File: src/rtl/seq_controller_if.sv
// Control/status bundle between the Y86 sequential controller and its datapath stages.
interface seq_controller_if #(
    parameter int unsigned CNT_WIDTH = 32
);
    logic                 start;
    logic                 step_mode;
    logic                 step;
    logic                 halt;
    logic                 invalid_instr;
    logic                 mem_error;
    logic                 dmem_error;
    logic [63:0]          PC_new;
    logic [63:0]          PC;
    logic                 fetch_en;
    logic                 decode_en;
    logic                 execute_en;
    logic                 memory_en;
    logic                 wb_en;
    logic                 pc_en;
    logic [2:0]           stat;
    logic                 busy;
    logic [CNT_WIDTH-1:0] instr_count;
    logic [CNT_WIDTH-1:0] cycle_count;

    modport master (
        output start, step_mode, step, halt, invalid_instr, mem_error, dmem_error, PC_new,
        input  PC, fetch_en, decode_en, execute_en, memory_en, wb_en, pc_en, stat, busy,
               instr_count, cycle_count
    );

    modport slave (
        input  start, step_mode, step, halt, invalid_instr, mem_error, dmem_error, PC_new,
        output PC, fetch_en, decode_en, execute_en, memory_en, wb_en, pc_en, stat, busy,
               instr_count, cycle_count
    );
endinterface

File: src/rtl/seq_controller.sv
// Five-stage sequential Y86 controller with single-step, status and performance counters.
// Define INVALID_SKIP_EN to skip invalid instructions (PC+1) instead of stopping with INS.
module seq_controller #(
    parameter logic [63:0] RESET_PC  = 64'd0,
    parameter int unsigned CNT_WIDTH = 32
) (
    input logic             clk,
    input logic             reset,
    seq_controller_if.slave bus
);
    localparam logic [2:0] StatAok = 3'd1;
    localparam logic [2:0] StatHlt = 3'd2;
    localparam logic [2:0] StatAdr = 3'd3;
    localparam logic [2:0] StatIns = 3'd4;

    typedef enum logic [2:0] {
        StIdle, StFetch, StDecode, StExecute, StMemory, StPcupd, StPause, StStop
    } state_e;

    state_e               state_q, state_d;
    logic [63:0]          pc_q;
    logic [2:0]           stat_q;
    logic [CNT_WIDTH-1:0] instr_count_q, cycle_count_q;
    logic                 fetch_en_q, decode_en_q, execute_en_q, memory_en_q, wbpc_en_q;
    logic                 busy_q;

    always_comb begin
        state_d = state_q;
        case (state_q)
            StIdle:    if (bus.start) state_d = StFetch;
            StFetch: begin
                if (bus.mem_error || bus.halt) begin
                    state_d = StStop;
                end else if (bus.invalid_instr) begin
`ifdef INVALID_SKIP_EN
                    state_d = StFetch;
`else
                    state_d = StStop;
`endif
                end else begin
                    state_d = StDecode;
                end
            end
            StDecode:  state_d = StExecute;
            StExecute: state_d = StMemory;
            StMemory:  state_d = bus.dmem_error ? StStop : StPcupd;
            StPcupd:   state_d = bus.step_mode ? StPause : StFetch;
            StPause:   if (bus.step) state_d = StFetch;
            StStop:    state_d = StStop;
            default:   state_d = StIdle;
        endcase
    end

    // Enables and busy are registered from the next state so they line up with state_q.
    always_ff @(posedge clk) begin
        if (reset) begin
            state_q       <= StIdle;
            pc_q          <= RESET_PC;
            stat_q        <= StatAok;
            instr_count_q <= '0;
            cycle_count_q <= '0;
            fetch_en_q    <= 1'b0;
            decode_en_q   <= 1'b0;
            execute_en_q  <= 1'b0;
            memory_en_q   <= 1'b0;
            wbpc_en_q     <= 1'b0;
            busy_q        <= 1'b0;
        end else begin
            state_q      <= state_d;
            fetch_en_q   <= (state_d == StFetch);
            decode_en_q  <= (state_d == StDecode);
            execute_en_q <= (state_d == StExecute);
            memory_en_q  <= (state_d == StMemory);
            wbpc_en_q    <= (state_d == StPcupd);
            busy_q       <= state_d inside {StFetch, StDecode, StExecute, StMemory, StPcupd};

            if (busy_q && !(&cycle_count_q)) begin
                cycle_count_q <= cycle_count_q + CNT_WIDTH'(1);
            end

            case (state_q)
                StFetch: begin
                    if (bus.mem_error) begin
                        stat_q <= StatAdr;
                    end else if (bus.halt) begin
                        stat_q <= StatHlt;
                    end else if (bus.invalid_instr) begin
`ifdef INVALID_SKIP_EN
                        pc_q <= pc_q + 64'd1;
`else
                        stat_q <= StatIns;
`endif
                    end
                end
                StMemory: if (bus.dmem_error) stat_q <= StatAdr;
                StPcupd: begin
                    pc_q <= bus.PC_new;
                    if (!(&instr_count_q)) instr_count_q <= instr_count_q + CNT_WIDTH'(1);
                end
                default: ;
            endcase
        end
    end

    assign bus.PC          = pc_q;
    assign bus.stat        = stat_q;
    assign bus.fetch_en    = fetch_en_q;
    assign bus.decode_en   = decode_en_q;
    assign bus.execute_en  = execute_en_q;
    assign bus.memory_en   = memory_en_q;
    assign bus.wb_en       = wbpc_en_q;
    assign bus.pc_en       = wbpc_en_q;
    assign bus.busy        = busy_q;
    assign bus.instr_count = instr_count_q;
    assign bus.cycle_count = cycle_count_q;
endmodule

File: src/flat_wrapper.sv
// flat-port wrapper written by rule: the top's interface ports become plain ports
module seq_controller_flat 
#(
    parameter logic [63:0] RESET_PC  = 64'd0,
    parameter int unsigned CNT_WIDTH = 32
)
  (clk, reset, bus_start, bus_step_mode, bus_step, bus_halt, bus_invalid_instr, bus_mem_error, bus_dmem_error, bus_PC_new, bus_PC, bus_fetch_en, bus_decode_en, bus_execute_en, bus_memory_en, bus_wb_en, bus_pc_en, bus_stat, bus_busy, bus_instr_count, bus_cycle_count);
  seq_controller_if #(.CNT_WIDTH(CNT_WIDTH)) bus_i ();
  input logic clk;
  input logic reset;
  input wire logic [$bits(bus_i.start)-1:0] bus_start;
  input wire logic [$bits(bus_i.step_mode)-1:0] bus_step_mode;
  input wire logic [$bits(bus_i.step)-1:0] bus_step;
  input wire logic [$bits(bus_i.halt)-1:0] bus_halt;
  input wire logic [$bits(bus_i.invalid_instr)-1:0] bus_invalid_instr;
  input wire logic [$bits(bus_i.mem_error)-1:0] bus_mem_error;
  input wire logic [$bits(bus_i.dmem_error)-1:0] bus_dmem_error;
  input wire logic [$bits(bus_i.PC_new)-1:0] bus_PC_new;
  output wire logic [$bits(bus_i.PC)-1:0] bus_PC;
  output wire logic [$bits(bus_i.fetch_en)-1:0] bus_fetch_en;
  output wire logic [$bits(bus_i.decode_en)-1:0] bus_decode_en;
  output wire logic [$bits(bus_i.execute_en)-1:0] bus_execute_en;
  output wire logic [$bits(bus_i.memory_en)-1:0] bus_memory_en;
  output wire logic [$bits(bus_i.wb_en)-1:0] bus_wb_en;
  output wire logic [$bits(bus_i.pc_en)-1:0] bus_pc_en;
  output wire logic [$bits(bus_i.stat)-1:0] bus_stat;
  output wire logic [$bits(bus_i.busy)-1:0] bus_busy;
  output wire logic [$bits(bus_i.instr_count)-1:0] bus_instr_count;
  output wire logic [$bits(bus_i.cycle_count)-1:0] bus_cycle_count;
  assign bus_i.start = bus_start;
  assign bus_i.step_mode = bus_step_mode;
  assign bus_i.step = bus_step;
  assign bus_i.halt = bus_halt;
  assign bus_i.invalid_instr = bus_invalid_instr;
  assign bus_i.mem_error = bus_mem_error;
  assign bus_i.dmem_error = bus_dmem_error;
  assign bus_i.PC_new = bus_PC_new;
  assign bus_PC = bus_i.PC;
  assign bus_fetch_en = bus_i.fetch_en;
  assign bus_decode_en = bus_i.decode_en;
  assign bus_execute_en = bus_i.execute_en;
  assign bus_memory_en = bus_i.memory_en;
  assign bus_wb_en = bus_i.wb_en;
  assign bus_pc_en = bus_i.pc_en;
  assign bus_stat = bus_i.stat;
  assign bus_busy = bus_i.busy;
  assign bus_instr_count = bus_i.instr_count;
  assign bus_cycle_count = bus_i.cycle_count;
  seq_controller #(.RESET_PC(RESET_PC), .CNT_WIDTH(CNT_WIDTH)) u_core (.clk(clk), .reset(reset), .bus(bus_i));
endmodule
File: config.mk
export PLATFORM = asap7
export DESIGN_NAME = seq_controller_flat
export DESIGN_NICKNAME = d
export VERILOG_FILES = /design/src/rtl/seq_controller_if.sv /design/src/rtl/seq_controller.sv /design/src/flat_wrapper.sv
export SDC_FILE = /design/constraint.sdc
export NUM_CORES = 1
export LEC_CHECK = 0
export ABC_AREA = 1
export CAP_MARGIN = 15
export CORE_UTILIZATION = 25
export CORNER = BC
export DETAILED_ROUTE_END_ITERATION = 12
export DONT_BUFFER_PORTS = 1
export PLACE_DENSITY_LB_ADDON = 0.3
export SLEW_MARGIN = 20
export SYNTH_ARGS = -nofsm -noshare
export SYNTH_HDL_FRONTEND = slang
export SYNTH_SLANG_ARGS = --single-unit
File: constraint.sdc
# times in ps, capacitances in fF
create_clock -name clk -period 460 [get_ports clk]
set_input_delay 69 -clock clk [delete_from_list [all_inputs] [get_ports clk]]
set_output_delay 69 -clock clk [all_outputs]
set_load 2 [all_outputs]
File: asap7_excerpts/config.mk
# From asap7/config.mk (excerpt)
# The design's config.mk overrides what is set with ?=.
export DONT_USE_CELLS          = *x1p*_ASAP7* *xp*_ASAP7*
export DONT_USE_CELLS          += SDF* ICG*
export MIN_ROUTING_LAYER       ?= M2
export MIN_CLK_ROUTING_LAYER   ?= M4
export MAX_ROUTING_LAYER       ?= M7
File: asap7_excerpts/tech.lef
# From asap7/lef/asap7_tech_1x_201209.lef (excerpt)
LAYER M1
  TYPE ROUTING ;
  DIRECTION VERTICAL ;
  PITCH 0.036 ;
  WIDTH 0.018 ;
END M1
LAYER M2
  TYPE ROUTING ;
  DIRECTION HORIZONTAL ;
  WIDTH 0.018 ;
  PITCH 0.045 0.036 ;
END M2
LAYER M3
  TYPE ROUTING ;
  DIRECTION VERTICAL ;
  PITCH 0.036 ;
  WIDTH 0.018 ;
END M3
LAYER M4
  TYPE ROUTING ;
  DIRECTION HORIZONTAL ;
  PITCH 0.048 ;
  WIDTH 0.024 ;
END M4
LAYER M5
  TYPE ROUTING ;
  DIRECTION VERTICAL ;
  PITCH 0.048 ;
  WIDTH 0.024 ;
END M5
LAYER M6
  TYPE ROUTING ;
  DIRECTION HORIZONTAL ;
  PITCH 0.064 ;
  WIDTH 0.032 ;
END M6
LAYER M7
  TYPE ROUTING ;
  DIRECTION VERTICAL ;
  PITCH 0.064 ;
  WIDTH 0.032 ;
  TYPE ROUTING ;
  DIRECTION VERTICAL ;
END M7
# From asap7/lef/asap7sc7p5t_28_R_1x_220121a.lef (excerpt)
SITE asap7sc7p5t
  CLASS CORE ;
  SIZE 0.054 BY 0.270 ;
END asap7sc7p5t
File: asap7_excerpts/setRC.tcl
# From asap7/setRC.tcl (excerpt)
# kohm/um and fF/um, for estimates until the routed wires are extracted.
set_layer_rc -layer M2 -resistance 4.62311E-02 -capacitance 1.84542E-01
set_layer_rc -layer M3 -resistance 3.63251E-02 -capacitance 1.53955E-01
set_layer_rc -layer M4 -resistance 2.03083E-02 -capacitance 1.89434E-01
set_layer_rc -layer M5 -resistance 1.93005E-02 -capacitance 1.71593E-01
set_layer_rc -layer M6 -resistance 1.18619E-02 -capacitance 1.76146E-01
set_layer_rc -layer M7 -resistance 1.25311E-02 -capacitance 1.47030E-01
set_wire_rc -signal -resistance 3.23151E-02 -capacitance 1.73323E-01
set_wire_rc -clock -resistance 5.13971E-02 -capacitance 1.44549E-01
File: asap7_excerpts/cells.lib
/* Parts of the Liberty data used for synthesis and timing (excerpt, values as in the source).
   Cells: for some kinds of gate, the type with the most total area after synthesis of the first
   run. Some cells of the worst setup path after layout of the first run are included. Delay tables
   are given for some arcs of that path, cut to the rows and columns near its slews and loads. All
   files have the units and conditions of the first. Everything else is left out. */
/* asap7/lib/NLDM/asap7sc7p5t_INVBUF_RVT_FF_nldm_220122.lib.gz */
library (asap7sc7p5t_INVBUF_RVT_FF_nldm_211120) {
  delay_model : table_lookup;
  capacitive_load_unit (1,ff);
  leakage_power_unit : "1pW";
  time_unit : "1ps";
  voltage_unit : "1V";
  input_threshold_pct_fall : 50;
  input_threshold_pct_rise : 50;
  nom_temperature : 0;
  nom_voltage : 0.77;
  output_threshold_pct_fall : 50;
  output_threshold_pct_rise : 50;
  slew_lower_threshold_pct_fall : 10;
  slew_lower_threshold_pct_rise : 10;
  slew_upper_threshold_pct_fall : 90;
  slew_upper_threshold_pct_rise : 90;
  operating_conditions (PVT_0P77V_0C) {
    process : 1;
    temperature : 0;
    voltage : 0.77;
  }
  lu_table_template (delay_template_7x7_x1) {
    variable_1 : input_net_transition;
    variable_2 : total_output_net_capacitance;
  }
  cell (BUFx3_ASAP7_75t_R) {
    area : 0.08748;
    pin (Y) {
      direction : output;
      function : "A";
      timing () {
        related_pin : "A";
        timing_sense : positive_unate;
        timing_type : combinational;
        cell_fall (delay_template_7x7_x1) {
          index_1 ("5, 10, 20");
          index_2 ("11.52, 23.04, 46.08, 92.16");
          values ( \
            "21.2998, 30.376, 48.2728, 83.9723", \
            "22.91, 31.9999, 49.9048, 85.5989", \
            "26.0084, 35.091, 52.977, 88.6855" \
          );
        }
      }
    }
    pin (A) {
      direction : input;
      capacitance : 0.693513;
    }
  }
  cell (INVx1_ASAP7_75t_R) {
    area : 0.04374;
    leakage_power () {
      value : 32.6162;
    }
    pin (Y) {
      direction : output;
      function : "!A";
      timing () {
        related_pin : "A";
        timing_sense : negative_unate;
        timing_type : combinational;
        cell_rise (delay_template_7x7_x1) {
          index_1 ("40, 80");
          index_2 ("11.52, 23.04, 46.08");
          values ( \
            "45.8807, 76.0423, 136.01", \
            "59.6935, 89.9615, 149.886" \
          );
        }
      }
    }
    pin (A) {
      direction : input;
      capacitance : 0.683716;
    }
  }
}
/* asap7/lib/NLDM/asap7sc7p5t_OA_RVT_FF_nldm_211120.lib.gz */
library (asap7sc7p5t_OA_RVT_FF_nldm_211120) {
  lu_table_template (delay_template_7x7_x1) {
    variable_1 : input_net_transition;
    variable_2 : total_output_net_capacitance;
  }
  cell (OA21x2_ASAP7_75t_R) {
    area : 0.10206;
    leakage_power () {
      value : 118.393;
    }
    pin (Y) {
      direction : output;
      function : "(A1 * B) + (A2 * B)";
    }
    pin (A1) {
      direction : input;
      capacitance : 0.618357;
    }
    pin (A2) {
      direction : input;
      capacitance : 0.64849;
    }
    pin (B) {
      direction : input;
      capacitance : 0.636321;
    }
  }
  cell (OAI21x1_ASAP7_75t_R) {
    area : 0.11664;
    pin (Y) {
      direction : output;
      function : "(!A1 * !A2) + (!B)";
      timing () {
        related_pin : "A1";
        timing_sense : negative_unate;
        timing_type : combinational;
        cell_fall (delay_template_7x7_x1) {
          index_1 ("20, 40, 80");
          index_2 ("0.72, 1.44");
          values ( \
            "7.56468, 9.48916", \
            "8.97011, 11.4134", \
            "10.5055, 13.7112" \
          );
        }
      }
    }
    pin (A1) {
      direction : input;
      capacitance : 1.23921;
    }
    pin (A2) {
      direction : input;
      capacitance : 1.07892;
    }
    pin (B) {
      direction : input;
      capacitance : 1.37889;
    }
  }
}
/* asap7/lib/NLDM/asap7sc7p5t_SIMPLE_RVT_FF_nldm_211120.lib.gz */
library (asap7sc7p5t_SIMPLE_RVT_FF_nldm_250407) {
  lu_table_template (delay_template_7x7) {
    variable_1 : input_net_transition;
    variable_2 : total_output_net_capacitance;
  }
  cell (AND2x2_ASAP7_75t_R) {
    area : 0.08748;
    pin (Y) {
      direction : output;
      function : "(A * B)";
      timing () {
        related_pin : "A";
        timing_sense : positive_unate;
        timing_type : combinational;
        cell_fall (delay_template_7x7) {
          index_1 ("20, 40, 80");
          index_2 ("1.44, 2.88");
          values ( \
            "19.8157, 22.0731", \
            "25.0816, 27.4386", \
            "32.54, 35.0937" \
          );
        }
      }
    }
    pin (A) {
      direction : input;
      capacitance : 0.565527;
    }
    pin (B) {
      direction : input;
      capacitance : 0.577011;
    }
  }
  cell (NAND2x1_ASAP7_75t_R) {
    area : 0.08748;
    pin (Y) {
      direction : output;
      function : "(!A) + (!B)";
      timing () {
        related_pin : "B";
        timing_sense : negative_unate;
        timing_type : combinational;
        cell_fall (delay_template_7x7) {
          index_1 ("80, 160, 320");
          index_2 ("2.88, 5.76");
          values ( \
            "21.5665, 32.2384", \
            "26.0131, 40.2937", \
            "29.8127, 48.5209" \
          );
        }
      }
    }
    pin (A) {
      direction : input;
      capacitance : 1.07898;
    }
    pin (B) {
      direction : input;
      capacitance : 1.08055;
    }
  }
  cell (NOR2x1_ASAP7_75t_R) {
    area : 0.08748;
    cell_leakage_power : 45.8729;
    leakage_power () {
      value : 45.8729;
    }
    pin (Y) {
      direction : output;
      function : "(!A * !B)";
      timing () {
        related_pin : "A";
        timing_sense : negative_unate;
        timing_type : combinational;
        cell_rise (delay_template_7x7) {
          index_1 ("5, 10, 20");
          index_2 ("0.72, 1.44");
          values ( \
            "6.86443, 8.7756", \
            "8.09743, 10.0696", \
            "9.68593, 12.0373" \
          );
        }
      }
    }
    pin (A) {
      direction : input;
      capacitance : 1.08944;
    }
    pin (B) {
      direction : input;
      capacitance : 1.10419;
    }
  }
}
/* asap7/lib/NLDM/asap7sc7p5t_SEQ_RVT_FF_nldm_220123.lib */
library (asap7sc7p5t_SEQ_RVT_FF_nldm_220123) {
  lu_table_template (delay_template_7x7) {
    variable_1 : input_net_transition;
    variable_2 : total_output_net_capacitance;
  }
  cell (DFFHQNx1_ASAP7_75t_R) {
    area : 0.2916;
    leakage_power () {
      value : 150.698;
    }
    pin (QN) {
      direction : output;
      function : "IQN";
      timing () {
        related_pin : "CLK";
        timing_sense : non_unate;
        timing_type : rising_edge;
        cell_rise (delay_template_7x7) {
          index_1 ("10, 20");
          index_2 ("2.88, 5.76, 11.52");
          values ( \
            "44.0722, 53.2093, 69.1807", \
            "46.6707, 55.7888, 71.7458" \
          );
        }
      }
    }
    pin (CLK) {
      direction : input;
      capacitance : 0.52201;
    }
    pin (D) {
      direction : input;
      capacitance : 0.62135;
    }
    ff (IQN,IQNN) {
      clocked_on : "CLK";
      next_state : "!D";
    }
  }
}
Word-level counts from Yosys, hierarchy flattened

Index checks and enable logic that the tools add are counted.

Add/subtract/negate cells: 2
Multipliers: 0
Divide/modulo/power cells: 0
Order comparisons: 0
Equal/unequal tests: 14
Shift operators: 0
Multiplexer cells: 12
Bitwise operators: 1
Reduce and logical (&&, ||, !) cells: 10

Operators by type and width:

| cell                                                 | count |
|---|---|
| adder 32 x 1 -> 32 bit (second input constant)       | 2 |
| AND reduction 32 bit                                 | 2 |
| 2-to-1 mux 3 bit                                     | 9 |
| one-hot mux 3 bit (8 select lines)                   | 1 |
| equality test 3 bit (second input constant)          | 6 |
| equality test 3 x 2 -> 1 bit (second input constant) | 4 |
| equality test 3 x 1 -> 1 bit (second input constant) | 2 |
| one-hot mux 3 bit (2 select lines)                   | 1 |
| nonzero test 5 bit                                   | 1 |
| inequality test 4 bit (second input constant)        | 1 |
| logical NOT 3 bit                                    | 1 |
| AND reduction 3 bit                                  | 1 |
| 2-to-1 mux 2 bit                                     | 1 |
| inequality test 2 bit (second input constant)        | 1 |
| AND reduction 2 bit                                  | 1 |
| nonzero test 2 bit                                   | 1 |
| logical AND 1 bit                                    | 1 |
| logical NOT 1 bit                                    | 1 |
| logical OR 1 bit                                     | 1 |
| inverter 1 bit                                       | 1 |

Bits in registers: 140
Latch bits: 0
Bits in writable memories: 0
Bits in read-only memories: 0
Input bits: 73
Output and inout bits: 138
Word-level logic and storage cells: 50
Memories kept: 0

Logic depth before layout (Yosys ltp)

Gate-level depths: netlist of the first run.

Word-level depth: 5
Mapped depth: 11
Mapped depth without buffers: 9

Worst setup path after synthesis of the first run

No wires, ideal clock.

Kind: reg-to-reg
Start point: reg u_core.instr_count_q[2] (netlist: u_core.bus.instr_count[2])
End point: reg u_core.instr_count_q[20] (netlist: u_core.bus.instr_count[20])
Setup time: 15.3 ps
Arrival: 212.3 ps
Data required time: 444.7 ps
Setup slack: 232.4 ps
Stages on the path, launching flop included: 11
Path buffers: 1
Period minus slack after synthesis: 227.6 ps
Cells stage by stage: DFFHQNx1 -> NOR2x1 -> NAND2x1 -> NOR2x1 -> NAND2x1 -> OAI21x1 -> INVx1 -> BUFx6f -> NAND2x1 -> AND2x2 -> NOR2x1

Word-level cells in the longest chain between the ends: 3
Elaborated cells between the ends (all ways): 4
Classes of those cells: 1 x add/sub; 1 x bitwise; 2 x reduce/logical

RTL lines:

| item                                                           | line                 | text |
|---|---|---|
| from (decl)                                                    | seq_controller.sv:23 | `logic [CNT_WIDTH-1:0] instr_count_q, cycle_count_q;` |
| from (signal assigned)                                         | seq_controller.sv:98 | `if (!(&instr_count_q)) instr_count_q <= instr_count_q + CNT_WIDTH'(1);` |
| branches (longest 3 deep; another with adder 32 x 1 -> 32 bit) | n/a                  |  |

Several ways; the timed one is not identified.
A chain may end at the register's enable or synchronous reset.

Worst setup path after layout of the first run

Start point: reg u_core.instr_count_q[2] (netlist: u_core.bus.instr_count[2])
End point: reg u_core.instr_count_q[13] (netlist: u_core.bus.instr_count[13])

Same word-level chain as after synthesis.

Use of the excerpt's cells after synthesis of the first run

Instances and area:

| library cell     | count | total area (um^2) |
|---|---|---|
| DFFHQNx1         | 140   | 40.824 |
| OA21x2           | 151   | 15.411 |
| NOR2x1           | 124   | 10.848 |
| INVx1            | 166   | 7.261 |
| NAND2x1          | 79    | 6.911 |
| OAI21x1          | 29    | 3.383 |
| AND2x2           | 27    | 2.362 |
| BUFx3            | 3     | 0.262 |
| other types (18) | 168   | 17.423 |
| all cells        | 887   | 104.684 |

Worst setup path after layout of the first run, arc by arc

With extracted wires. A load is pins plus wire; the timer also models wire resistance, so a delay can differ from the table's value at that load.

Kind: reg-to-reg
Clock arrival at the launching flip-flop: 65.5 ps

Arc by arc:

| library cell | pins      | edge in and out | wire delay to the input (ps) | input transition (ps) | fanout | load capacitance (fF) | arc delay (ps) | output arrival (ps) |
|---|---|---|---|---|---|---|---|---|
| DFFHQNx1     | CLK to QN | rise to rise    | 0.0                          | 12.6                  | 5      | 5.27                  | 52.1           | 117.6 |
| NOR2x1       | A to Y    | rise to fall    | 0.3                          | 40.6                  | 1      | 1.12                  | 15.6           | 133.5 |
| NAND2x1      | A to Y    | fall to rise    | 0.1                          | 16.7                  | 4      | 4.14                  | 20.8           | 154.4 |
| NOR2x1       | A to Y    | rise to fall    | 0.4                          | 31.0                  | 3      | 3.26                  | 20.5           | 175.3 |
| NAND2x1      | A to Y    | fall to rise    | 0.3                          | 25.1                  | 4      | 4.84                  | 25.6           | 201.2 |
| OAI21x1      | A1 to Y   | rise to fall    | 0.2                          | 36.7                  | 1      | 0.71                  | 8.7            | 210.1 |
| BUFx3        | A to Y    | fall to fall    | 0.0                          | 14.8                  | 21     | 23.98                 | 31.0           | 241.2 |
| INVx1        | A to Y    | fall to rise    | 4.6                          | 49.0                  | 12     | 15.87                 | 58.7           | 304.5 |
| NAND2x1      | B to Y    | rise to fall    | 4.2                          | 105.6                 | 4      | 4.31                  | 28.5           | 337.2 |
| AND2x2       | A to Y    | fall to fall    | 0.6                          | 43.2                  | 1      | 1.13                  | 25.2           | 363.0 |
| NOR2x1       | A to Y    | fall to rise    | 0.1                          | 7.6                   | 1      | 0.67                  | 7.4            | 370.5 |

Arrival: 370.5 ps
Data required time: 518.7 ps
Setup slack: 148.2 ps

==> out/results.txt, run 1 <==
The flow ran to the end, and the final reports show no timing, DRC or antenna violations. Number of antenna cells inserted: 0. Across all register-to-register paths, the minimum setup slack is 148 ps. During placement, the flow inserted port buffers numbering 0.

The async set-or-reset flop fraction in the synthesized netlist is 0, and the average routed wire per standard cell is 2.283 um. The portion of the post-synthesis area used by sequential elements is 0.3900, and the global-route wire length before repair is 3756 um. The internal power contribution was 0.001023 W. The fraction of power spent switching nets was 0.2981.

STA classifies the critical path endpoint as a register. At the pin with the least slew margin, the transition time is 154.6 ps. The relative contribution of combinational cells to total power came out at 0.213. The critical path's top delay family was simple AND/OR/NAND/NOR gates.

The final max-slew violation count was 0; the area taken by flip-flops and latches was 40.82 um2. Derived from the worst setup path, the maximum achievable clock frequency is 3.207 GHz. Setup violations remaining at the end of the flow were counted as 0. Count of buffer and inverter cells on the critical path: 2. After detailed routing, the number of vias per cell comes to 6.467. In this run the most critical hold path is launched from reset.

The final layout contains routed wiring with a total length of 2518 um. From left edge to right edge, the die measures 22.46 um. The max-slew headroom at the worst pin was 0.5168; the power share of the clock group was 0.389. Setup repair after global routing left no endpoint under its margin. At the later pin of the worst-skew pair, clock insertion delay measures 66 ps.

The number of gates resized after CTS was 0. The period utilization was 0.6778; the overall die height was 22.46 um. TritonCTS built the clock tree.

The count of state elements after synthesis works out to 140. Summing all placed instances gives a cell area of 106.9 um2. The layout cell share with drive strength beyond 1 is 0.3106.

The analysis attributes to cell leakage a power of 72.75 nW. The area used by multi-input combinational logic was 53.68 um2; the total non-filler cell area in the finished layout was 118.3 um2. The worst-case IR drop observed on VDD is 0.003608 V. The clock transition at the registers of the reported paths came out at 13 ps. The number of cells on the worst reg-to-reg path works out to 10.

The hold violation count in the final report is 0. In this run the critical register-to-register path is captured at u_core.bus.instr_count[13]. Reg-to-reg startpoint: u_core.bus.instr_count[2].

Category of the critical setup timing path: reg -> reg. The number of nets in the finished design came out at 1013. The tool flagged a number of max-cap violations equal to 0. The die covers 504.6 um2.

The logs give 0.2533 for the effective utilization at floorplan and 519 ps for the endpoint required time on the critical path. The prevailing post-synth register cell was DFFHQNx1_ASAP7_75t_R. The pin count of the biggest net entering global routing was 63; the final RePlAce weighted congestion was 0.5464. Total routing usage reported by global routing: 0.06157.

The analysis attributes to net switching a power of 0.0004345 W. Counting every net in the synthesized netlist gives 960. The first routing iteration left 119 violations. The run gives 7133 as the detailed-route via count. The sequential fraction of design power was 0.398; the number of detailed-route iterations in the first pass was 4. The final routed DRC violation total was 0. Clock skew on the completed layout was measured at 4.289 ps. Clock sink total: 140. The warning count from the yosys run is 1.

For this design, the slowest cell found on the critical path is INVx1_ASAP7_75t_R. Once the clock tree was built, the setup fixing pass inserted 0 buffers. Number of placed I/O pins: 211.

The logs give 371 ps for the data arrival time of the critical path and 4 for the number of levels the H-tree was split into. The kind of path behind the tightest hold check was in -> reg. Summed over all failing endpoints, the final setup total negative slack is 0 ps.

The minimum period implied by the final worst setup slack was 311.8 ps; the CTS buffer count was 17. For this run, the slowest stage of the critical path takes 59 ps. The tools report the via count of the first global-routing pass as 6550. The total overflow left after global routing is 0.

Power spread over the standard cell area amounts to 12320 nW/um2. The synthesized area per cell came out at 0.1180 um2. In this run the remaining antenna-violating nets after routing total 0. The cell area that synthesis handed to floorplanning was 104.7 um2. The signal on the critical path passes through NOR2x1 > NAND2x1 > NOR2x1 > NAND2x1 > OAI21x1 > BUFx3 > INVx1 > NAND2x1 > AND2x2 > NOR2x1. The worst hold path terminates at u_core.bus.stat[2].

The wire-length estimate of the detail-placed layout is 1871 um. Maximum buffer depth of the clock tree: 2. Relative to the synthesized area, the layout overhead comes to 12.97%.

Counting buffers and inverters, the worst setup path is 10 cells deep. Synthesis instantiated 26 different standard cells from the library. The kind of launch point of the worst setup path was a register.

The number of stages on the worst hold path was 1; the core area was 413.3 um2. The tree is rooted in a BUFx4_ASAP7_75t_R. The filler cells instantiated in the layout total 1922.

The largest fanout on the critical path works out to 21. The floorplan has 75 rows. The cell count after synthesis is 887.
## per-stage QoR
step	instances	utilization	hold slack (ps)	worst slack (ps)	power (W)
CTS	1041	0.2752	0.07443	150.3	0.001462
finish	1103	0.2861	10.53	148.2	0.001457
floorplan	887	-	35.37	232.4	0.0008756
detailed placement	1006	0.2585	36.50	145.7	0.0008962
global placement	1006	0.2585	36.13	147.6	0.0008964
global route	1103	0.2861	5.889	136.5	0.001507
## synth_stat cells, types with 3 or more instances
cell type,instances,share of area
DFFHQNx1_ASAP7_75t_R,140,0.39
OA21x2_ASAP7_75t_R,151,0.15
AOI211x1_ASAP7_75t_R,4,0.0067
AO21x1_ASAP7_75t_R,22,0.018
OAI21x1_ASAP7_75t_R,29,0.032
BUFx2_ASAP7_75t_R,32,0.022
NOR3x1_ASAP7_75t_R,7,0.011
NAND2x1_ASAP7_75t_R,79,0.066
AND3x1_ASAP7_75t_R,28,0.023
NAND3x1_ASAP7_75t_R,6,0.0092
BUFx3_ASAP7_75t_R,3,0.0025
OR2x2_ASAP7_75t_R,4,0.0033
AND2x2_ASAP7_75t_R,27,0.023
INVx1_ASAP7_75t_R,166,0.069
AND4x1_ASAP7_75t_R,9,0.0088
XOR2x2_ASAP7_75t_R,3,0.0046
AOI21x1_ASAP7_75t_R,40,0.045
NOR2x1_ASAP7_75t_R,124,0.10
## registers in the layout, indices dropped and copies added (netlist names)
signal	cells
u_core.bus.execute_en	1
u_core.bus.fetch_en	1
u_core.bus.pc_en	1
u_core.state_q	3
u_core.bus.decode_en	1
u_core.bus.memory_en	1
u_core.bus.PC	64
u_core.bus.cycle_count	32
u_core.bus.instr_count	32
u_core.bus.busy	1
u_core.bus.stat	3
## cell type report
class                           count  share of cell area
Multi-Input combinational cell    543              0.4540
Timing Repair Buffer               71             0.04549
Sequential cell                   140              0.3452
Clock buffer                       23             0.04451
Inverter                          167             0.06201
Clock inverter                      9             0.01184
Tap cell                          150             0.03699
## worst max-delay path by stage
stage	from	endpoint	slack, ps
after global routing	u_core.bus.instr_count[2]	u_core.bus.instr_count[13]	136
after floorplan	u_core.bus.instr_count[2]	u_core.bus.instr_count[20]	232
final	u_core.bus.instr_count[2]	u_core.bus.instr_count[13]	148
after global placement	u_core.bus.instr_count[2]	u_core.bus.instr_count[2]	148
after CTS	u_core.bus.instr_count[2]	u_core.bus.instr_count[2]	150
after detailed placement	u_core.bus.instr_count[2]	u_core.bus.instr_count[2]	146
## power by group through the flow
stage / Combinational (W) / Sequential [W] / Clock (W)
5_1_grt: 0.000329 / 0.000582 / 0.000596
6_report: 0.000311 / 0.000579 / 0.000567
3_5_place_dp: 0.000301 / 0.000595 / 0
3_3_place_gp: 0.000301 / 0.000596 / 0
2_1_floorplan: 0.000285 / 0.000591 / 0
4_1_cts: 0.000302 / 0.000580 / 0.000580
## logic make-up after synthesis
family / Yosys count / synth area share
buf+inv: 204 / 0.09721
flops: 140 / 0.3900
xor+xnor: 3 / 0.004596
compound gates: 248 / 0.2514
simple gates: 292 / 0.2568
## placed cells by master (no fill, tap or decap), drive strengths merged, types with 7 or more instances in the layout
cell type	count
DFFHQN	140
NAND2	81
NOR2	126
OA21	151
AND4	9
AOI21	40
AND3	28
AO21	22
INV	174
NOR3	7
AND2	27
BUF	94
OAI21	29
## worst register-to-register path, stage by stage (launching register included)
cell,delay [ps]
DFFHQNx1_ASAP7_75t_R,52
NOR2x1_ASAP7_75t_R,16
NAND2x1_ASAP7_75t_R,21
NOR2x1_ASAP7_75t_R,21
NAND2x1_ASAP7_75t_R,26
OAI21x1_ASAP7_75t_R,9
BUFx3_ASAP7_75t_R,31
INVx1_ASAP7_75t_R,63
NAND2x1_ASAP7_75t_R,33
AND2x2_ASAP7_75t_R,26
NOR2x1_ASAP7_75t_R,7
## metal layers
layer | vias to the layer above | GRT usage | wire, um
M6 | 0 | 0 | 0
M7 | - | 0 | 0
M3 | 351 | 0.1089 | 1117
M4 | 160 | 0.04202 | 260
M2 | 3729 | 0.1195 | 950
M1 | 2893 | - | -
M5 | 0 | 0.03629 | 189
## timing repair
action,4_1_cts,5_1_grt
endpoints found under the setup margin,0,0
hold endpoints to repair,3,62
hold buffers,3,62
Note: power is estimated with default switching activity, not from simulation.
==> inputs of run 2 (changes only) <==
==> constraint.sdc (replaced) <==
# times in ps, capacitances in fF
create_clock -name clk -period 290 [get_ports clk]
set_input_delay 43.5 -clock clk [delete_from_list [all_inputs] [get_ports clk]]
set_output_delay 43.5 -clock clk [all_outputs]
set_load 2 [all_outputs]
==> run 2 against run 1 <==
Against the previous run: combinational power up 88%; cell count increased by 13%; critical path type unchanged; largest cell class unchanged; sequential share of layout area fell by 2.9 points; cell area is 9.2% higher.
==> out/results.txt, run 2 (synthesis results as in run 1) <==
The number of stages on the worst hold path works out to 3 (+2). The final RePlAce weighted congestion is 0.5417 (-0.86%). The logs give 2669 um (+6.0%) for the total wire length and 211 (unchanged) for the number of placed I/O pins. For the pin count of the biggest net entering global routing, the log shows 57 (-9.5%).

The power share of the clock group was 0.342 (-0.047); the sequential fraction of design power was 0.402 (+0.004). The max-slew headroom at the worst pin came out at 0.4138 (-0.1030). The number of buffer cells added on primary ports is 0 (unchanged). Count of maximum capacitance violations: 0 (unchanged).

The number of detailed-route iterations in the first pass is 3 (-1), and the slew at the pin with the worst max-slew slack is 187.6 ps (+32.97 ps). Maximum operating frequency: 3.884 GHz (+21%). The logs give 316 ps (-55 ps) for the data arrival time of the critical path and 1903 (-0.99%) for the number of fill cells. The run gives 0 (unchanged) as the final max-slew violation count. On the critical path, the stage with the largest delay is an instance of DFFHQNx1_ASAP7_75t_R. The critical path goes through INVx1 > AND3x1 > BUFx6f > OA21x2 > OA21x2 > BUFx2. The run gives 102 (-14%) as the number of DRC markers after the initial detailed-route iteration. The logs give 1158 (+14%) for the number of nets in the finished design and 4 (unchanged) for the number of levels the H-tree was split into.

The clock root buffer is BUFx4_ASAP7_75t_R. The via-per-instance ratio is 6.278 (-2.9%). Core area: 413.3 um2 (unchanged). The count of buffer and inverter cells on the critical path was 3 (+1). Overall die area: 504.6 um2 (unchanged). The switching power of the nets came out at 0.0007493 W (+72%). The total routing usage reported by global routing was 0.06577 (+0.004200). The logs give 0.3123 (+0.02624) for the share of the core filled with cells and 0 (unchanged) for the number of buffers added for setup after CTS.

The hold violation count in the final report was 0 (unchanged). The register-to-register path setup slack is 33 ps (-116 ps), and the power per standard cell area is 17730 nW/um2 (+44%). The final total negative setup slack was 0 ps (unchanged). The run gives 53.68 um2 (unchanged) as the area used by multi-input combinational logic. The logs give 4.568 ps (+0.2783 ps) for the post-route clock skew and 79.79 nW (+9.7%) for the reported leakage power. The worst voltage drop across the vdd grid was 0.006074 V (+68%); the number of hold buffers added after cts was 202 (+199). TritonCTS built the clock tree. The run gives 348 ps (-170 ps) as the endpoint required time on the critical path.

The layout cell share with drive strength beyond 1 came out at 0.4016 (+0.09104). By instance count, the cell type seen most on the critical path is OA21x2_ASAP7_75t_R. The post-cts gate resize count came out at 0 (unchanged). Half-perimeter wire length after placement: 1876 um (+0.25%). Flip-flop count of the largest register after layout: 64 (unchanged). The overall die height is 22.46 um (unchanged), and the number of logic stages on the critical path including buffering is 6 (-4).

Leaving out fill and tap cells, the most frequent cell in the layout is BUFx2_ASAP7_75t_R. The global-route wire length before repair was 4093 um (+9.0%); the number of cells on the worst reg-to-reg path was 6 (-4). Final routed DRC violation total: 0 (unchanged). The kind of launch point of the worst setup path is a register. The critical path's largest stage delay works out to 54 ps (-5 ps). The run gives 40.82 um2 (unchanged) as the area taken by flip-flops and latches. The via count of the first global-routing pass came out at 7686 (+17%). The worst setup path is captured at a register. For the total global routing overflow, the log shows 0 (unchanged). The path class of the tightest hold or removal check is in -> reg. The largest fanout on the critical path is 56 (+170%). For the number of antenna cells inserted, the log shows 0 (unchanged). The detailed-route via count was 7835 (+9.8%). The critical path's top delay family is buffers and inverters. The number of routed nets with antenna violations is 0 (unchanged), and the effective utilization at floorplan is 0.2533 (unchanged). The CTS buffer count is 17 (unchanged). The run gives 75 (unchanged) as the row count. The run finished with clean final reports. The relative contribution of combinational cells to total power is 0.256 (+0.043). The run gives 67 ps (about the same) as the clock network latency to the later pin of the worst-skew pair. The period utilization is 0.8878 (+0.2100), and the area growth from synthesis to layout is 23.33%. The run gives 0 (unchanged) as the number of setup violations in the final report. The clock transition at the registers of the reported paths is 13 ps (about the same). The average routed wire per standard cell is 2.139 um (-6.3%). Setup repair after global routing left no endpoint under its margin. The category of the critical setup timing path is reg -> reg. The horizontal die dimension was 22.46 um (unchanged); the internal power contribution was 0.001540 W (+51%). Minimum period implied by the final worst setup slack: 257.5 ps (-54.32 ps).

The clock sink total is 140 (unchanged), and the fraction of power spent switching nets is 0.3273 (+0.02922). Leaving out fill and tap cells, the most frequent cells in the layout are BUFx2_ASAP7_75t_R, INVx1_ASAP7_75t_R, OA21x2_ASAP7_75t_R, DFFHQNx1_ASAP7_75t_R, NOR2x1_ASAP7_75t_R. The maximum buffer depth of the clock tree was 2 (unchanged).
run 2: cell types whose count changed in the layout (fill, tap and decap cells not counted), moves of 2 or more:
| cell | change |
|---|---|
| CKINVDCx6p67_ASAP7_75t_R | +4 |
| BUFx2_ASAP7_75t_R | +137 |
| BUFx24_ASAP7_75t_R | -3 |
| INVx8_ASAP7_75t_R | +2 |
| INVx5_ASAP7_75t_R | -2 |
| BUFx3_ASAP7_75t_R | +7 |
run 2: routing by layer:
layer	GRT usage	wire length (um)
M2	0.1284	980
M3	0.1278	1254
M4	0.03311	239
M5	0.03477	194
M6	0	0
M7	0	0
run 2: power by group through the flow:
stage | Sequential [W] | Combinational [W] | Clock [W]
6_report | 0.000919 | 0.000586 | 0.000784
5_1_grt | 0.000923 | 0.000616 | 0.000827
4_1_cts | 0.000919 | 0.000588 | 0.000806
3_5_place_dp | 0.000944 | 0.000483 | 0
3_3_place_gp | 0.000944 | 0.000484 | 0
2_1_floorplan | 0.000937 | 0.000452 | 0
run 2: through the flow:
step | instances | power [W] | setup slack [ps] | hold slack [ps] | cell area [um2]
6_report | 1248 | 0.002289 | 32.53 | 10.07 | 129.1
5_1_grt | 1248 | 0.002367 | 25.02 | 5.965 | 129.1
4_1_cts | 1248 | 0.002313 | 35.77 | 5.584 | 129.1
3_5_place_dp | 1014 | 0.001427 | 38.25 | 36.48 | 107.6
3_3_place_gp | 1014 | 0.001428 | 40.48 | 36.31 | 107.6
2_1_floorplan | 887 | 0.001389 | 62.39 | 35.37 | 104.7
run 2: cell type report:
cell class	count	area share
clock buffer	18	0.02789
inverter	167	0.05680
tap	150	0.03388
timing repair buffer	216	0.1249
multi-input combinational	543	0.4158
sequential	140	0.3162
clock inverter	14	0.02451
run 2: worst reg2reg max path: cells and delay by family (launching register included):
kind	cells	stage delay (ps)
AOI/OAI and AO/OA	2	83
buffers and inverters	3	69
DFF	1	54
and+or+nand+nor	1	47
run 2: final timing paths:
kind                         startpoint                          to
min reg2reg  u_core.bus.instr_count[31]  u_core.bus.instr_count[31]
max reg2reg           u_core.state_q[2]           u_core.bus.PC[62]
min                               reset  u_core.bus.cycle_count[11]
max                   u_core.state_q[2]           u_core.bus.PC[62]
==> inputs of run 3 (changes only) <==
--- a/config.mk
+++ b/config.mk
@@ -5,13 +5,13 @@
 export SDC_FILE = /design/constraint.sdc
 export NUM_CORES = 1
 export LEC_CHECK = 0
-export ABC_AREA = 1
 export CAP_MARGIN = 15
 export CORE_UTILIZATION = 25
 export CORNER = BC
 export DETAILED_ROUTE_END_ITERATION = 12
 export DONT_BUFFER_PORTS = 1
 export PLACE_DENSITY_LB_ADDON = 0.3
+export SKIP_LAST_GASP = 1
 export SLEW_MARGIN = 20
 export SYNTH_ARGS = -nofsm -noshare
 export SYNTH_HDL_FRONTEND = slang
==> run 3 against run 2 <==
Against the previous run: cell area down 15%; die area fell by 7.2%; synthesized area decreased by 7.9%; wire length decreased by 11%; sequential share of layout area rose by 5.6 points; register-to-register slack better by 15 ps; fmax rose by 6.1%; sequential cell count is the same; non-clock buffer count fell by 133; cell count shrank 21%; via count shrank 11%.
==> out/results.txt, run 3 <==
The count of maximum capacitance violations was 0 (unchanged); the synthesized cell area was 96.37 um2 (-7.9%). The global-route wire length before repair was 3473 um (-15%). The half-perimeter wire length after placement was 1683 um (-10%); the endpoint required time on the critical path was 345 ps (-4 ps).

The run gives 47 ps (+15 ps) as the register-to-register path setup slack. The number of standard cells in the final layout excluding fillers was 988 (-21%); the power share of the clock group was 0.369 (+0.027). Async set-or-reset flop fraction in the synthesized netlist: 0 (unchanged).

Number of setup violations in the final report: 0 (unchanged). The total routing usage reported by global routing was 0.06038 (-0.005392); the final max-slew violation count was 0 (unchanged). Average routed wire per standard cell: 2.404 um (+12%).

The logs give 7011 (-11%) for the detailed-route via count and 31 (+19%) for the number of distinct standard cells referenced by the synthesized netlist. Flip-flop count of the largest register after layout: 64 (unchanged). The final total negative setup slack was 0 ps (unchanged). The via count of the first global-routing pass is 6178 (-20%), and the warning count from the yosys run is 1 (unchanged). Switching power of the nets: 0.0006702 W (-11%). Number of levels the H-tree was split into: 4 (unchanged). The run gives 4 (+1) as the number of detailed-route iterations in the first pass.

Count of state elements after synthesis: 140 (unchanged). The relative contribution of combinational cells to total power is 0.223 (-0.033), and the final RePlAce weighted congestion is 0.5344 (-1.3%). Largest fanout on the critical path: 19 (-66%). The cell count after synthesis was 776 (-13%). The CTS buffer count is 17 (unchanged), and the number of DRC markers after the initial detailed-route iteration is 149 (+46%). The overall die area was 468.0 um2 (-7.2%); the period utilization was 0.8368 (-0.05105). The share of the core filled with cells was 0.2878 (-0.02458); the data arrival time of the critical path was 298 ps (-18 ps).

Element type at the critical path end: a register. Among all cell types in the netlist, the one instantiated most often is INVx1_ASAP7_75t_R. The fraction of power spent switching nets works out to 0.2914 (-0.03587). The category of the critical setup timing path is reg -> reg. The minimum period implied by the final worst setup slack is 242.7 ps (-14.80 ps), and the total wire length is 2375 um (-11%).

The share of the synthesized area in the top cell type came out at 0.4236 (+0.03363). Placed cell count: 889 (-12%). The sequential fraction of design power is 0.408 (+0.006). The top cell type by total area after synthesis was DFFHQNx1_ASAP7_75t_R. Synthesized area per cell: 0.1242 um2 (+5.2%). Clock root buffer: BUFx4_ASAP7_75t_R. By count the netlist is led by INVx1_ASAP7_75t_R, DFFHQNx1_ASAP7_75t_R, OA211x2_ASAP7_75t_R.

For the core area, the log shows 381.1 um2 (-7.8%). The clock network latency to the later pin of the worst-skew pair is 66 ps (about the same), and the number of nets in the finished design is 904 (-22%). Maximum operating frequency: 4.121 GHz (+6.1%). The run finished with clean final reports.

The post-cts gate resize count came out at 0 (unchanged). The overall die height works out to 21.63 um (-3.7%). The row count is 72 (-4.0%). The area growth from synthesis to layout is 13.78%. The post-route clock skew was 5.501 ps (+0.9337 ps); the effective utilization at floorplan was 0.2529 (-0.0003535). Leaving out fill and tap cells, the most frequent cells in the layout are INVx1_ASAP7_75t_R, DFFHQNx1_ASAP7_75t_R, OA211x2_ASAP7_75t_R, OR2x2_ASAP7_75t_R, BUFx2_ASAP7_75t_R. Maximum buffer depth of the clock tree: 2 (unchanged). The worst slack after detailed placement is 46.99 ps (+8.737 ps). The clock transition at the registers of the reported paths was 12 ps (about the same); the clock sink total was 140 (unchanged).

The reported leakage power came out at 70.57 nW (-12%). The internal power contribution came out at 0.001629 W (+5.8%). The logs give 76 (+33%) for the pin count of the biggest net entering global routing and 0 (unchanged) for the number of antenna cells inserted. The run gives 0 (unchanged) as the number of routed nets with antenna violations. The via-per-instance ratio came out at 7.096 (+13%). The run gives 0.6344 (+0.2206) as the max-slew headroom at the worst pin. For the hold violation count in the final report, the log shows 0 (unchanged). The number of placed I/O pins is 211 (unchanged). Horizontal die dimension: 21.63 um (-3.7%). The total global routing overflow came out at 0 (unchanged). Setup repair after global routing left no endpoint under its margin.

The number of buffer cells added on primary ports works out to 0 (unchanged). The kind of launch point of the worst setup path was a register. The final routed DRC violation total was 0 (unchanged).

The run gives 47.33 ps (+14.80 ps) as the smallest setup slack after layout. By area the synthesized netlist is led by DFFHQNx1_ASAP7_75t_R, OA211x2_ASAP7_75t_R, OR2x2_ASAP7_75t_R, INVx1_ASAP7_75t_R, AND3x1_ASAP7_75t_R. The power per standard cell area works out to 20970 nW/um2 (+18%). The kind of path behind the tightest hold check is in -> reg. The library cell used most frequently in the layout, excluding fill and tap cells, is INVx1_ASAP7_75t_R. The number of nets in the synthesized netlist came out at 849 (-12%). The slew at the pin with the worst max-slew slack is 117.0 ps (-70.60 ps). TritonCTS built the clock tree. The tools report the worst voltage drop across the vdd grid as 0.003907 V (-36%).

The prevailing post-synth register cell is DFFHQNx1_ASAP7_75t_R. Layout cell share with drive strength beyond 1: 0.3602 (-0.04145). The logs give 1643 (-14%) for the number of fill cells and 0.4236 (+0.03363) for the portion of the post-synthesis area used by sequential elements.
run 3: cell count changes in the layout (fill, tap and decap cells not counted), sizes merged, moves of 23 or more:
| cell | change |
|---|---|
| AND2 | -23 |
| AOI21 | -26 |
| BUF | -128 |
| NAND2 | -61 |
| NOR2 | -102 |
| OA21 | -137 |
| OA211 | +80 |
| OR2 | +75 |
| OR3 | +25 |
| OR4 | +27 |
run 3: what timing repair did:
action,in CTS,in global routing
hold buffers,29,38
hold endpoints to repair,53,38
setup buffers,0,0
run 3: cell families after synthesis:
logic type | after synthesis | share of synthesized area
AOI/OAI and AO/OA | 168 | 0.2071
xor gates and xnor gates | 2 | 0.003328
buffers and inverters | 201 | 0.1064
DFF | 140 | 0.4236
and+or+nand+nor | 265 | 0.2596
run 3: power groups by stage:
stage	combinational (W)	sequential, W	clock [W]
3_5_place_dp	0.000489	0.000963	0
2_1_floorplan	0.000444	0.000957	0
4_1_cts	0.000504	0.000939	0.000864
5_1_grt	0.000541	0.000942	0.000890
6_report	0.000513	0.000939	0.000848
3_3_place_gp	0.000490	0.000964	0
run 3: cell type report:
class | instances | area [um2] | share of cell area
inverters | 154 | 6.751 | 0.06156
multi-input cells | 435 | 45.31 | 0.4132
repair buffers | 83 | 6.692 | 0.06103
clock buffers | 23 | 5.059 | 0.04614
well taps | 144 | 4.199 | 0.03829
clock inverters | 9 | 0.8165 | 0.007446
flip-flops and latches | 140 | 40.82 | 0.3723
run 3: path summary, 6_finish.rpt:
kind | startpoint | end | cells past startpoint
hold / removal | bus_PC_new[47] | u_core.bus.PC[47] | 2
setup reg to reg | u_core.bus.instr_count[22] | u_core.bus.instr_count[18] | 6
hold reg to reg | u_core.bus.cycle_count[31] | u_core.bus.cycle_count[31] | 1
setup / recovery | u_core.bus.instr_count[22] | u_core.bus.instr_count[18] | 6
run 3: metrics by stage:
step	total power, W	area [um2]	hold slack [ps]
2_1_floorplan	0.001401	96.37	36.28
3_3_place_gp	0.001454	98.90	38.87
3_5_place_dp	0.001452	98.90	39.17
4_1_cts	0.002307	106.9	0.005926
5_1_grt	0.002374	109.7	-0.3001
6_report	0.002299	109.7	4.967
run 3: per-layer routing:
| metal | track usage | vias to the layer above | wire, um |
|---|---|---|---|
| M2 | 0.1350 | 3719 | 949 |
| M4 | 0.03437 | 117 | 291 |
| M1 | - | 2742 | - |
| M3 | 0.1056 | 433 | 1013 |
| M6 | 0 | 0 | 0 |
| M7 | 0 | - | 0 |
| M5 | 0.02404 | 0 | 121 |
run 3: critical path: stages, from the launching register on:
cell,delay [ps]
DFFHQNx1_ASAP7_75t_R,50
OR5x1_ASAP7_75t_R,40
OR4x1_ASAP7_75t_R,35
OR4x1_ASAP7_75t_R,31
BUFx3_ASAP7_75t_R,27
NAND2x1_ASAP7_75t_R,23
OA211x2_ASAP7_75t_R,23
